File: src/rtl/wb_port_arbiter_pkg.sv
// Shared types for the register-file write-port arbiter: request payload and FSM states.
package wb_port_arbiter_pkg;
  localparam int RD_W   = 5;
  localparam int DATA_W = 32;

  typedef struct packed {
    logic [RD_W-1:0]   rd;
    logic [DATA_W-1:0] data;
  } wb_req_t;

  typedef enum logic [1:0] {IDLE, PEND, DRAIN} wb_arb_state_t;
endpackage

File: src/rtl/wb_port_arbiter_if.sv
// Writeback, late-result and register-file port bundle of wb_port_arbiter.
// Forwarding signals exist only when WB_ARB_FWD_EN is defined.
interface wb_port_arbiter_if;
  import wb_port_arbiter_pkg::*;

  logic              wb_valid;
  logic              wb_we;
  logic [RD_W-1:0]   wb_rd;
  logic [DATA_W-1:0] wb_data;
  logic              lu_valid;
  logic              lu_ready;
  logic [RD_W-1:0]   lu_rd;
  logic [DATA_W-1:0] lu_data;
  logic              stall_req;
  logic              rf_we;
  logic [RD_W-1:0]   rf_waddr;
  logic [DATA_W-1:0] rf_wdata;
`ifdef WB_ARB_FWD_EN
  logic              fwd_valid;
  logic [RD_W-1:0]   fwd_rd;
  logic [DATA_W-1:0] fwd_data;

  modport master (
    output wb_valid, wb_we, wb_rd, wb_data, lu_valid, lu_rd, lu_data,
    input  lu_ready, stall_req, rf_we, rf_waddr, rf_wdata, fwd_valid, fwd_rd, fwd_data
  );
  modport slave (
    input  wb_valid, wb_we, wb_rd, wb_data, lu_valid, lu_rd, lu_data,
    output lu_ready, stall_req, rf_we, rf_waddr, rf_wdata, fwd_valid, fwd_rd, fwd_data
  );
`else
  modport master (
    output wb_valid, wb_we, wb_rd, wb_data, lu_valid, lu_rd, lu_data,
    input  lu_ready, stall_req, rf_we, rf_waddr, rf_wdata
  );
  modport slave (
    input  wb_valid, wb_we, wb_rd, wb_data, lu_valid, lu_rd, lu_data,
    output lu_ready, stall_req, rf_we, rf_waddr, rf_wdata
  );
`endif
endinterface

File: src/rtl/wb_arb_fifo.sv
// Synchronous FIFO of late write-back requests; head is the combinational oldest entry.
module wb_arb_fifo
  import wb_port_arbiter_pkg::*;
#(
  parameter  int DEPTH = 2,
  localparam int PTR_W = $clog2(DEPTH),
  localparam int CNT_W = PTR_W + 1
) (
  input  logic             clk,
  input  logic             rstf,
  input  logic             push,
  input  wb_req_t          push_data,
  input  logic             pop,
  output wb_req_t          head,
  output logic             full,
  output logic             empty,
  output logic [CNT_W-1:0] count
);
  wb_req_t          mem [DEPTH];
  logic [PTR_W-1:0] wr_ptr;
  logic [PTR_W-1:0] rd_ptr;
  logic             do_push;
  logic             do_pop;

  assign empty   = (count == '0);
  assign full    = (count == CNT_W'(DEPTH));
  assign head    = mem[rd_ptr];
  assign do_pop  = pop && !empty;
  // At full the slot being popped is the one written, so a simultaneous push is safe.
  assign do_push = push && (!full || do_pop);

  always_ff @(posedge clk) begin
    if (rstf) begin
      wr_ptr <= '0;
      rd_ptr <= '0;
      count  <= '0;
    end else begin
      if (do_push) wr_ptr <= wr_ptr + 1'b1;
      if (do_pop)  rd_ptr <= rd_ptr + 1'b1;
      count <= count + CNT_W'(do_push) - CNT_W'(do_pop);
    end
  end

  always_ff @(posedge clk) begin
    if (do_push) mem[wr_ptr] <= push_data;
  end
endmodule

File: src/rtl/wb_port_arbiter.sv
// Register-file write-port arbiter: pipeline writes win, late results queue and force a drain stall
// when starved. Optional WB_ARB_FWD_EN exposes the current-cycle winner for decode bypass.
module wb_port_arbiter
  import wb_port_arbiter_pkg::*;
#(
  parameter int STARVE_LIMIT = 4,
  parameter int BUF_DEPTH    = 2
) (
  input  logic               clk,
  input  logic               rstf,
  wb_port_arbiter_if.slave   bus
);
  localparam int         CNT_W      = $clog2(BUF_DEPTH) + 1;
  localparam logic [3:0] STARVE_LIM = 4'(STARVE_LIMIT);

  logic             live;
  logic             push;
  logic             pop;
  logic             full;
  logic             empty;
  logic [CNT_W-1:0] count;
  logic [CNT_W-1:0] count_nxt;
  wb_req_t          head;
  wb_req_t          lu_req;
  wb_req_t          win;
  logic             win_vld;
  logic [3:0]       starve_cnt;
  logic [3:0]       starve_nxt;
  wb_arb_state_t    state;
  logic             stall_req_q;
  logic             rf_we_q;
  logic [RD_W-1:0]  rf_waddr_q;
  logic [DATA_W-1:0] rf_wdata_q;

  assign live          = bus.wb_valid && bus.wb_we && (bus.wb_rd != '0);
  assign bus.lu_ready  = !rstf && !full;
  // x0 late results complete the handshake but never occupy a slot.
  assign push          = bus.lu_valid && bus.lu_ready && (bus.lu_rd != '0);
  assign pop           = !live && !empty;
  assign lu_req.rd     = bus.lu_rd;
  assign lu_req.data   = bus.lu_data;
  assign count_nxt     = count + CNT_W'(push) - CNT_W'(pop);

  wb_arb_fifo #(.DEPTH(BUF_DEPTH)) u_fifo (
    .clk       (clk),
    .rstf      (rstf),
    .push      (push),
    .push_data (lu_req),
    .pop       (pop),
    .head      (head),
    .full      (full),
    .empty     (empty),
    .count     (count)
  );

  always_comb begin
    win_vld = 1'b0;
    win     = '0;
    if (live) begin
      win_vld  = 1'b1;
      win.rd   = bus.wb_rd;
      win.data = bus.wb_data;
    end else if (!empty) begin
      win_vld = 1'b1;
      win     = head;
    end
  end

  always_comb begin
    starve_nxt = starve_cnt;
    if (empty || pop)           starve_nxt = '0;
    else if (starve_cnt != 4'hF) starve_nxt = starve_cnt + 4'd1;
  end

  // Output register stage and arbitration FSM
  always_ff @(posedge clk) begin
    if (rstf) begin
      state       <= IDLE;
      stall_req_q <= 1'b0;
      starve_cnt  <= '0;
      rf_we_q     <= 1'b0;
      rf_waddr_q  <= '0;
      rf_wdata_q  <= '0;
    end else begin
      starve_cnt <= starve_nxt;
      rf_we_q    <= win_vld;
      if (win_vld) begin
        rf_waddr_q <= win.rd;
        rf_wdata_q <= win.data;
      end
      case (state)
        IDLE:  if (push) state <= PEND;
        PEND: begin
          if (count_nxt == '0) begin
            state <= IDLE;
          end else if (starve_nxt >= STARVE_LIM) begin
            state       <= DRAIN;
            stall_req_q <= 1'b1;
          end
        end
        DRAIN: begin
          if (count_nxt == '0) begin
            state       <= IDLE;
            stall_req_q <= 1'b0;
          end
        end
        default: begin
          state       <= IDLE;
          stall_req_q <= 1'b0;
        end
      endcase
    end
  end

  assign bus.stall_req = stall_req_q;
  assign bus.rf_we     = rf_we_q;
  assign bus.rf_waddr  = rf_waddr_q;
  assign bus.rf_wdata  = rf_wdata_q;

`ifdef WB_ARB_FWD_EN
  assign bus.fwd_valid = win_vld && !rstf;
  assign bus.fwd_rd    = win.rd;
  assign bus.fwd_data  = win.data;
`endif

  // The pipeline keeps priority even while stalled so no result is lost; flag the violation.
  a_no_wb_during_stall: assert property (@(posedge clk) disable iff (rstf) !(live && stall_req_q));
endmodule

File: src/flat_wrapper.sv
// flat-port wrapper written by rule: the top's interface ports become plain ports
module wb_port_arbiter_flat import wb_port_arbiter_pkg::*;
#(
  parameter int STARVE_LIMIT = 4,
  parameter int BUF_DEPTH    = 2
)
  (clk, rstf, bus_wb_valid, bus_wb_we, bus_wb_rd, bus_wb_data, bus_lu_valid, bus_lu_rd, bus_lu_data, bus_lu_ready, bus_stall_req, bus_rf_we, bus_rf_waddr, bus_rf_wdata);
  wb_port_arbiter_if bus_i ();
  input  logic clk;
  input  logic rstf;
  input wire logic [$bits(bus_i.wb_valid)-1:0] bus_wb_valid;
  input wire logic [$bits(bus_i.wb_we)-1:0] bus_wb_we;
  input wire logic [$bits(bus_i.wb_rd)-1:0] bus_wb_rd;
  input wire logic [$bits(bus_i.wb_data)-1:0] bus_wb_data;
  input wire logic [$bits(bus_i.lu_valid)-1:0] bus_lu_valid;
  input wire logic [$bits(bus_i.lu_rd)-1:0] bus_lu_rd;
  input wire logic [$bits(bus_i.lu_data)-1:0] bus_lu_data;
  output wire logic [$bits(bus_i.lu_ready)-1:0] bus_lu_ready;
  output wire logic [$bits(bus_i.stall_req)-1:0] bus_stall_req;
  output wire logic [$bits(bus_i.rf_we)-1:0] bus_rf_we;
  output wire logic [$bits(bus_i.rf_waddr)-1:0] bus_rf_waddr;
  output wire logic [$bits(bus_i.rf_wdata)-1:0] bus_rf_wdata;
  assign bus_i.wb_valid = bus_wb_valid;
  assign bus_i.wb_we = bus_wb_we;
  assign bus_i.wb_rd = bus_wb_rd;
  assign bus_i.wb_data = bus_wb_data;
  assign bus_i.lu_valid = bus_lu_valid;
  assign bus_i.lu_rd = bus_lu_rd;
  assign bus_i.lu_data = bus_lu_data;
  assign bus_lu_ready = bus_i.lu_ready;
  assign bus_stall_req = bus_i.stall_req;
  assign bus_rf_we = bus_i.rf_we;
  assign bus_rf_waddr = bus_i.rf_waddr;
  assign bus_rf_wdata = bus_i.rf_wdata;
  wb_port_arbiter #(.STARVE_LIMIT(STARVE_LIMIT), .BUF_DEPTH(BUF_DEPTH)) u_core (.clk(clk), .rstf(rstf), .bus(bus_i));
endmodule
File: config.mk
export PLATFORM = asap7
export DESIGN_NAME = wb_port_arbiter_flat
export DESIGN_NICKNAME = d
export VERILOG_FILES = /design/src/rtl/wb_port_arbiter_pkg.sv /design/src/rtl/wb_port_arbiter_if.sv /design/src/rtl/wb_arb_fifo.sv /design/src/rtl/wb_port_arbiter.sv /design/src/flat_wrapper.sv
export SDC_FILE = /design/constraint.sdc
export NUM_CORES = 1
export LEC_CHECK = 0
export ABC_AREA = 1
export BUFFER_PORTS_ARGS = -buffer_cell BUFx2_ASAP7_75t_R
export CORE_UTILIZATION = 60
export CORNER = WC
export DETAILED_ROUTE_END_ITERATION = 8
export PLACE_DENSITY = 0.86
export SKIP_CTS_REPAIR_TIMING = 1
export SYNTH_ARGS = -nofsm -noshare
export SYNTH_HDL_FRONTEND = slang
export SYNTH_SLANG_ARGS = --single-unit
File: constraint.sdc
# times in ps, capacitances in fF
create_clock -name clk -period 1440 [get_ports clk]
set_input_delay 144 -clock clk [delete_from_list [all_inputs] [get_ports clk]]
set_output_delay 144 -clock clk [all_outputs]
set_load 1 [all_outputs]
Yosys cells after proc, flatten, opt, wreduce, memory -nomap -nowiden --
Memories as Yosys holds them, arrays and structs flattened. A register that Yosys moved wholly into a read port is not among the register bits. Cells that the tools add are included.
Word-level totals: register bits 49, RAM bits 74, word-level logic and storage cells 68, memories kept 1, output and inout port bits 40, input bits 79
Memories:
- u_core.u_fifo.mem | depth 2, width 37, rd ports 1, clocked after Yosys merged registers in 1, write ports 1, RTL line wb_arb_fifo.sv:19 | wb_req_t mem [DEPTH];
Operators by class: add/subtract/negate cells 7, order comparisons 1, bitwise logic cells 1, eq/ne operators 9, multiplexer cells 19, reduce and logical (&&, ||, !) cells 21
Operators by type and width (number):
- 37-bit two-way mux | 2
- 5-bit nonzero test | 2
- 1-bit two-way mux | 9
- 1-bit logical AND | 8
- 2-bit two-way mux | 4
- 4-bit two-way mux | 2
- 2-bit zero test | 3
- 2-bit by 1-bit inequality test with 1-bit output (second input constant) | 3
- 2-bit one-hot mux with 3 select lines | 1
- 2-bit by 1-bit adder with 2-bit output | 2
- 4-bit by 1-bit adder with 4-bit output (second input constant) | 1
- 2-bit == test (second input constant) | 2
- 4-bit by 3-bit >= comparator with 1-bit output (second input constant) | 1
- 1-bit zero test | 4
- 4-bit inequality test (second input constant) | 1
- 4-bit AND reduction | 1
- 2-bit by 1-bit subtractor with 2-bit output | 2
- 3-bit by 1-bit inequality test with 1-bit output (second input constant) | 1
- 1-bit one-hot mux with 3 select lines | 1
- 3-bit AND reduction | 1
- 1-bit adder (second input constant) | 2
- 2-bit by 1-bit == test with 1-bit output (second input constant) | 1
- 1-bit logical OR | 2
- 2-bit inequality test (second input constant) | 1
- 1-bit NOT | 1

Logic depth before layout (Yosys ltp) --
Gate-level depths: netlist of run 1.
depth in word-level cells 10, depth in mapped cells 13, gate-level depth less buffers 13

By module --
A second synthesis of run 1 with hierarchy kept.
Second synthesis, totals: cells, all modules 668, area, all modules 82.683 um^2
By module, submodules not included:
- wb_arb_fifo | instances 1, sequential area each 23.036 um^2, area an instance 49.630 um^2, cells an instance 392
- wb_port_arbiter | instances 1, sequential area each 13.122 um^2, area an instance 33.053 um^2, cells an instance 276

Least setup slack after synthesis of run 1 --
Ideal clock, no wire load.
path kind input to register, start input port bus_wb_rd[3], end register u_core.stall_req_q (netlist: u_core.bus.stall_req), cell stages on the path 11, arrival 498.3 ps, setup slack 911.8 ps, setup time 29.9 ps, data required time 1410.1 ps, path buffers 0, cells stage by stage NOR2x1 -> NAND2x1 -> OAI21x1 -> NAND2x2 -> NOR2x1 -> OAI21x1 -> NAND2x1 -> OAI21x1 -> INVx2 -> OR3x1 -> AOI21x1
Between the ends: longest elaborated chain between the ends 9, elaborated cells between the ends (all ways) 13, classes of those cells add/sub: 1; order compare: 1; eq/ne: 3; mux: 1; reduce/logical: 7
RTL lines:
- start, declared | RTL line flat_wrapper.sv:13 | input wire logic [$bits(bus_i.wb_rd)-1:0] bus_wb_rd;
- 5-bit nonzero test (*) | RTL line wb_port_arbiter.sv:35 | assign live = bus.wb_valid && bus.wb_we && (bus.wb_rd != '0);
- 1-bit logical AND (*) | RTL line wb_port_arbiter.sv:35
- 1-bit zero test (*) | RTL line wb_port_arbiter.sv:39 | assign pop = !live && !empty;
- 1-bit logical AND (*) | RTL line wb_port_arbiter.sv:39
- 1-bit logical OR | RTL line wb_port_arbiter.sv:71 | if (empty || pop) starve_nxt = '0;
- 4-bit two-way mux | RTL line wb_port_arbiter.sv:71
- 4-bit by 3-bit >= comparator with 1-bit output | RTL line wb_port_arbiter.sv:96 | end else if (starve_nxt >= STARVE_LIM) begin
- 2-bit by 1-bit inequality test with 1-bit output (no line)
- 4-bit AND reduction (no line) (*)
- end signal, assigned | RTL line wb_port_arbiter.sv:79 | stall_req_q <= 1'b0;
- end signal, assigned | RTL line wb_port_arbiter.sv:98 | stall_req_q <= 1'b1;
- end signal, assigned | RTL line wb_port_arbiter.sv:104 | stall_req_q <= 1'b0;
- end, declared | RTL line wb_port_arbiter.sv:30 | logic stall_req_q;
Every way passes the cells marked *; elsewhere a longest branch is shown, timed or not. A chain may end at the register's enable or synchronous reset.

Worst setup path in the final report of run 1 --
start register u_core.u_fifo.count[1], end memory u_core.u_fifo.mem[1][17] (netlist name)
Between the ends: longest elaborated chain between the ends 8, elaborated cells between the ends (all ways) 13, classes of those cells eq/ne: 1; mux: 2; reduce/logical: 10
RTL lines:
- start, declared | RTL line wb_arb_fifo.sv:17 | output logic [CNT_W-1:0] count
- start signal, assigned | RTL line wb_arb_fifo.sv:40 | count <= count + CNT_W'(do_push) - CNT_W'(do_pop);
- 2-bit == test / 2-bit zero test (equally long branches) | RTL line wb_arb_fifo.sv:26, wb_arb_fifo.sv:25
- 1-bit zero test (on tied branches)
- 1-bit logical AND (on tied branches) | RTL line wb_port_arbiter.sv:36, wb_port_arbiter.sv:39
- 1-bit logical AND (on tied branches) | RTL line wb_port_arbiter.sv:38, wb_arb_fifo.sv:28
- 1-bit logical AND / 1-bit logical OR (equally long branches) | RTL line wb_port_arbiter.sv:38, wb_arb_fifo.sv:30
- 1-bit logical AND (*) | RTL line wb_arb_fifo.sv:30 | assign do_push = push && (!full || do_pop);
- 1-bit two-way mux (*) | RTL line wb_arb_fifo.sv:45 | if (do_push) mem[wr_ptr] <= push_data;
- 1-bit two-way mux (implied by the code) (*) | RTL line wb_arb_fifo.sv:45
- end, declared | RTL line wb_arb_fifo.sv:19
Marks and branches as above.

==> results by group, run 1 <==
Placed design
  – Routability Congestion: 0.540
  – HPWL after DPL: 1100 um
  – Pre-CTS setup slack: 722 ps
  – # port buffers: 118
  – DP Area: 89.8 sq um

Pwr
  – P per Cell Area: 3970 nW/um^2
  – Clock power frac: 23.4%
  – Switching Share: 29.9%
  – VDD IR max: 0.00154 V
  – Final Power: 378 uW
  – Pint: 264 uW
  – Seq pwr share: 43.2%
  – Lkg Pwr: 1120 nW
  – Comb pwr share: 33.4%
  – Net Switching: 113 uW

Setup path
  – Worst reg-to-reg path cell count: 9
  – Crit Path Class: flop to flop
  – RR Startpoint: u_core.u_fifo.count[1]
  – Worst EP arrival: 739 ps
  – CP Capture Type: flop
  – Critical R2R Capture: u_core.u_fifo.mem[1][17]
  – R2R Setup Slk: 811 ps
  – Data required time of the worst path: 1550 ps
  – Max FO, Critical Path: 28
  – Startpoint Class: flop

Detailed routing
  – Detailed-route DRC error count: 0
  – Total wire length: 1560 um
  – Initial drt markers: 137
  – Vias/cell: 6.64
  – Wire length per cell: 1.81 um
  – Final ANT Viol Nets: 0
  – Vias: 5714
  – Pre-antenna DRT Iters: 4

Finish
  – NumNets Final: 842
  – Antenna cell count: 0
  – Filler cells: 676
  – Commonest non-fill, non-tap cell in the layout: AO21x1
  – Share of cells above drive strength 1: 28.0%
  – Commonest cells after routing, fill and taps aside: 142 x AO21x1, 129 x NOR2x1, 129 x BUFx2
  – Final instance area: 95.3 sq um
  – Area grow syn2layout: 17.0%

Timing
  – Final hold vios: 0
  – RSZ-0062 raised after global routing: no
  – Final worst slack: 811 ps
  – Final Cycle Share: 43.7%
  – Worst Tran Pin Value: 269 ps
  – Max Freq: 1590 MHz
  – Max-slew violations: 0
  – Final setup fails: 0
  – Crit path time final: 629 ps
  – Final TNS setup: 0 ps
  – Max_slew headroom: 15.8%
  – Setup Skew: 7.20 ps

GRT
  – Pin count of the biggest net entering global routing: 50
  – Vias in the first global route: 5632
  – Global route total overflow: 0
  – First-pass GRT wire length: 2530 um
  – Total track usage: 10.8%

Clocking
  – Num CTS Buffers: 17
  – Clock sink count: 124
  – Clock H-tree levels: 4
  – CTS tree: done
  – Root buf cell: BUFx4
  – CTS clk-pin slew, worst paths: 21 ps
  – Clk buf depth: 2
  – Clock Latency Late Sink: 120 ps

Yosys
  – Count of state elements after synthesis: 124
  – Mapped Area: 81.4 sq um
  – Syn Nets: 741
  – Cell count after synthesis: 662
  – Synth warn: 1
  – Synthesized area per cell: 0.123 sq um
  – Post-synthesis sequential area ratio: 44.4%
  – Yosys cell types: 24

Worst hold path
  – HP Start: bus_lu_data[20]
  – Hold EP: u_core.u_fifo.mem[1][20]
  – Hold WC Path Type: input pin to flop
  – Hold path depth: 2

Floorplanning
  – Height of the die: 13.6 um
  – Core Region: 132 sq um
  – Die X: 13.6 um
  – Row count: 42
  – Die area: 186 sq um
  – Initial core utilization: 61.8%
  – IO Pins: 119

Job
  – MaxCap Viol Count: 0

Run status
  – Status: complete, no violations
-- how the worst max path moves through the flow --
stage	slack [ps]	cells past startpoint	start	endpoint
floorplan	912	11	bus_wb_rd[3]	u_core.bus.stall_req
global placement	737	12	bus_wb_rd[2]	u_core.bus.stall_req
detailed placement	722	12	bus_wb_rd[1]	u_core.state[1]
CTS	812	9	u_core.u_fifo.count[1]	u_core.u_fifo.mem[1][4]
global route	781	9	u_core.u_fifo.count[1]	u_core.u_fifo.mem[1][17]
finish	811	9	u_core.u_fifo.count[1]	u_core.u_fifo.mem[1][17]
-- sequential cells by signal, indices dropped and copies added, names as in the netlist, named ones only --
name and flops:
u_core.u_fifo.wr_ptr 1, u_core.bus.rf_wdata 32, u_core.starve_cnt 4, u_core.state 2, u_core.bus.rf_we 1, u_core.u_fifo.mem 74, u_core.u_fifo.count 2, u_core.bus.rf_waddr 5
u_core.u_fifo.rd_ptr 1, u_core.bus.stall_req 1
-- routing by layer --
metal | global-route usage, % | routed length (um)
M3 | 21.6 | 755
M4 | 3.17 | 137
M5 | 5.46 | 102
M7 | 0 | 0
M2 | 22.5 | 565
M6 | 0 | 0
-- cells in the mapped netlist (all sizes together) --
cell / n / area share, %
INV: 91 / 5.0
AND3: 9 / 0.97
NOR3: 1 / 0.20
AND2: 32 / 3.5
BUF: 43 / 4.0
OR3: 2 / 0.21
NAND2: 14 / 1.7
NAND3: 5 / 0.98
AO32: 36 / 5.2
OAI22: 1 / 0.18
OAI21: 6 / 0.86
XOR2: 2 / 0.39
AOI21: 7 / 1.0
AO21: 142 / 15
DFFHQN: 124 / 44
OA21: 16 / 2.0
NOR2: 131 / 14
-- critical path, cell delays in order (launching register included) --
cell	delay, ps
DFFHQNx1	109
INVx3	29
AOI21x1	33
NAND2x2	28
INVx3	19
NAND2x2	27
NOR2x1	132
BUFx2	145
NOR2x1	44
AO21x1	41
-- stage by stage --
step,hold WS [ps],cells,utilization (%)
finish,58.6,860,72.3
global route,51.4,860,72.3
CTS,54.6,860,72.3
detailed placement,103,828,68.2
global placement,102,828,68.2
floorplan,103,662,-
-- area by class of cell --
class / count / area, sq um / area share (%)
multi-input cells: 404 / 38.0 / 39.9
flip-flops and latches: 124 / 36.2 / 38.0
repair buffers: 125 / 9.11 / 9.57
clock buffers: 30 / 5.29 / 5.56
inverters: 91 / 4.07 / 4.27
well taps: 84 / 2.45 / 2.57
clock inverters: 2 / 0.146 / 0.153
-- power groups by stage --
stage / clock [mW] / sequential [mW] / combinational [mW]
3_3_place_gp: 0 / 0.166 / 0.123
3_5_place_dp: 0 / 0.166 / 0.126
4_1_cts: 0.0891 / 0.164 / 0.127
2_1_floorplan: 0 / 0.159 / 0.113
6_report: 0.0885 / 0.164 / 0.126
5_1_grt: 0.0917 / 0.166 / 0.134
-- kinds of logic (layout without fill, tap and decap cells) --
logic type,after synthesis,count (layout),share of synthesized area [%]
xor+xnor,2,2,0.394
flops,124,124,44.4
compound gates,208,208,24.5
simple gates,194,194,21.8
buf+inv,134,248,8.93
Note: power is estimated with default switching activity, not from simulation.
==> inputs of run 2 (changes only) <==
Settings changed: CORE_UTILIZATION 60 to 51, PLACE_DENSITY 0.86 to 0.78.
Clock period 1440 ps to 540 ps, I/O delays scaled along.
==> run 2 against run 1 <==
Final cell count increased by 11%. Critical path depth increased by 1. Clock skew increased by 0.48 ps. Highest routed layer unchanged. Wire length increased by 4.6%. Global-route usage decreased by 1.6 points. Combinational power increased to 2.8 times the previous value. Critical endpoint is now u_core.state[1]. Die area increased by 15%. Power increased to 2.7 times the previous value. First-iteration DRC count decreased by 8.8%. Sequential share of layout area decreased by 2.7 points. Cell area increased by 7.6%. Worst setup slack got worse by 790 ps.
==> results by group, run 2 (synthesis results as in run 1) <==
Run status
  – Status: complete, no violations

Setup path
  – Startpoint Class: flop
  – Data required time of the worst path: 635 ps (-915 ps)
  – Cell Chain, Critical Path: AND2x2 > INVx1 > NAND2x2 > NOR2x1 > OAI21x1 > NAND2x1 > OAI21x1 > INVx2 > OR3x1 > AOI21x1
  – CP most frequent cell: OAI21x1
  – Worst EP arrival: 614 ps (-125 ps)
  – CP Capture Type: flop
  – Buf/Inv on CP: 2 (-1)
  – Max FO, Critical Path: 9 (-68%)
  – Max incr delay on CP: 110 ps (-36 ps)
  – CP max-delay cell: DFFHQNx1
  – Dominant delay contributor by cell family on the critical path: simple AND/OR/NAND/NOR gates
  – Crit Path Class: flop to flop

Detailed routing
  – Final ANT Viol Nets: 0 (unchanged)
  – Vias/cell: 6.40 (-3.7%)
  – Detailed-route DRC error count: 0 (unchanged)
  – Pre-antenna DRT Iters: 4 (unchanged)
  – Vias: 6111 (+6.9%)
  – Initial drt markers: 125 (-8.8%)
  – Total wire length: 1630 um (+4.6%)
  – Wire length per cell: 1.71 um (-5.8%)

Timing
  – Setup Skew: 7.68 ps (+0.480 ps)
  – Crit path time final: 519 ps (-111 ps)
  – RSZ-0062 raised after global routing: no
  – Final setup fails: 0 (unchanged)
  – Worst Tran Pin Value: 213 ps (-56.8 ps)
  – Worst Hold Slack: 8.26 ps (-50.3 ps)
  – Final TNS setup: 0 ps (unchanged)
  – Max_slew headroom: 33.5% (+18 points)
  – Final worst slack: 21.2 ps (-789 ps)
  – Max Freq: 1930 MHz (+21%)
  – Max-slew violations: 0 (unchanged)
  – Final Cycle Share: 96.1% (+52 points)
  – Final hold vios: 0 (unchanged)

Worst hold path
  – Hold WC Path Type: input pin to flop

Clocking
  – Root buf cell: BUFx4
  – Clock H-tree levels: 4 (unchanged)
  – Num CTS Buffers: 17 (unchanged)
  – Clock sink count: 124 (unchanged)
  – Clock Latency Late Sink: 122 ps (+2 ps)
  – CTS tree: done
  – CTS clk-pin slew, worst paths: 22 ps (about the same)
  – Clk buf depth: 2 (unchanged)

Finish
  – Share of cells above drive strength 1: 35.2% (+7.3 points)
  – Commonest non-fill, non-tap cell in the layout: BUFx2
  – NumNets Final: 929 (+10%)
  – Commonest cells after routing, fill and taps aside: 206 x BUFx2, 142 x AO21x1, 129 x NOR2x1
  – Flip-flop and latch area: 36.2 sq um (unchanged)
  – Antenna cell count: 0 (unchanged)
  – Largest register by flop count: u_core.u_fifo.mem
  – Multi-input logic area: 38.0 sq um (unchanged)
  – Filler cells: 808 (+20%)
  – Area grow syn2layout: 25.9%
  – Largest register FFs: 74 (unchanged)
  – Layout Utilization: 65.6% (-6.7 points)

GRT
  – Pin count of the biggest net entering global routing: 75 (+50%)
  – First-pass GRT wire length: 2540 um (+0.28%)
  – Vias in the first global route: 5695 (+1.1%)
  – Total track usage: 9.19% (-1.6 points)
  – Global route total overflow: 0 (unchanged)

Pwr
  – Lkg Pwr: 1220 nW (+9.5%)
  – Clock power frac: 24.6% (+1.2 points)
  – VDD IR max: 0.00297 V (+93%)
  – Seq pwr share: 41.4% (-1.8 points)
  – Switching Share: 30.5% (+0.64 points)
  – Net Switching: 316 uW (+180%)
  – P per Cell Area: 10100 nW/um^2 (+150%)
  – Comb pwr share: 34.1% (+0.7 points)
  – Pint: 719 uW (+170%)

Floorplanning
  – Height of the die: 14.6 um (+7.2%)
  – Core Region: 156 sq um (+19%)
  – IO Pins: 119 (unchanged)
  – Die area: 214 sq um (+15%)
  – Initial core utilization: 52.1% (-9.7 points)
  – Die X: 14.6 um (+7.2%)
  – Row count: 46 (+9.5%)

Placed design
  – Routability Congestion: 0.547 (+1.3%)
  – # port buffers: 118 (unchanged)
  – HPWL after DPL: 1100 um (+0.43%)
  – Pre-CTS setup slack: 29.0 ps (-693 ps)

Job
  – MaxCap Viol Count: 0 (unchanged)
==> run 2: power groups by stage <==
| stage | logic, mW | registers [mW] | clock network, mW |
|---|---|---|---|
| 6_report | 0.353 | 0.429 | 0.255 |
| 5_1_grt | 0.373 | 0.434 | 0.264 |
| 4_1_cts | 0.345 | 0.429 | 0.256 |
| 3_5_place_dp | 0.342 | 0.436 | 0 |
| 3_3_place_gp | 0.337 | 0.435 | 0 |
| 2_1_floorplan | 0.300 | 0.423 | 0 |
==> run 2: path summary, 6_finish.rpt <==
check,to,slack (ps),cells past startpoint,start
worst max register to register,u_core.state[1],21,10,u_core.u_fifo.count[1]
worst max-delay path,u_core.state[1],21,10,u_core.u_fifo.count[1]
worst min-delay path,u_core.bus.stall_req,8,3,rstf
worst min register to register,flop,100,1,u_core.u_fifo.rd_ptr
==> run 2: final cells by class <==
type / count / area share (%)
Clock inverter: 9 / 0.796
Tap cell: 92 / 2.62
Multi-Input combinational cell: 404 / 37.1
Clock buffer: 23 / 4.91
Timing Repair Buffer: 212 / 15.4
Sequential cell: 124 / 35.3
Inverter: 91 / 3.97
==> run 2: stage by stage <==
step / total power, mW / area (sq um) / std cells
after floorplan: 0.724 / 81.4 / 662
after global placement: 0.771 / 90.7 / 841
after detailed placement: 0.778 / 90.7 / 841
after CTS: 1.03 / 96.5 / 873
after global routing: 1.07 / 103 / 955
final: 1.04 / 103 / 955
==> run 2: per-layer routing <==
layer | routed length (um) | vias up | share of wire (%) | global-route usage, %
M1 | - | 2537 | - | -
M2 | 605 | 3123 | 37 | 19.4
M3 | 789 | 362 | 48 | 18.1
M4 | 156 | 89 | 9.6 | 3.33
M5 | 81 | 0 | 5.0 | 4.34
M6 | 0 | 0 | 0 | 0
M7 | 0 | - | 0 | 0
==> run 2: tightest hold or removal path, delay by kind of cell <==
family	cells	cell delay, ps
compound gates	1	21
buf+inv	2	74
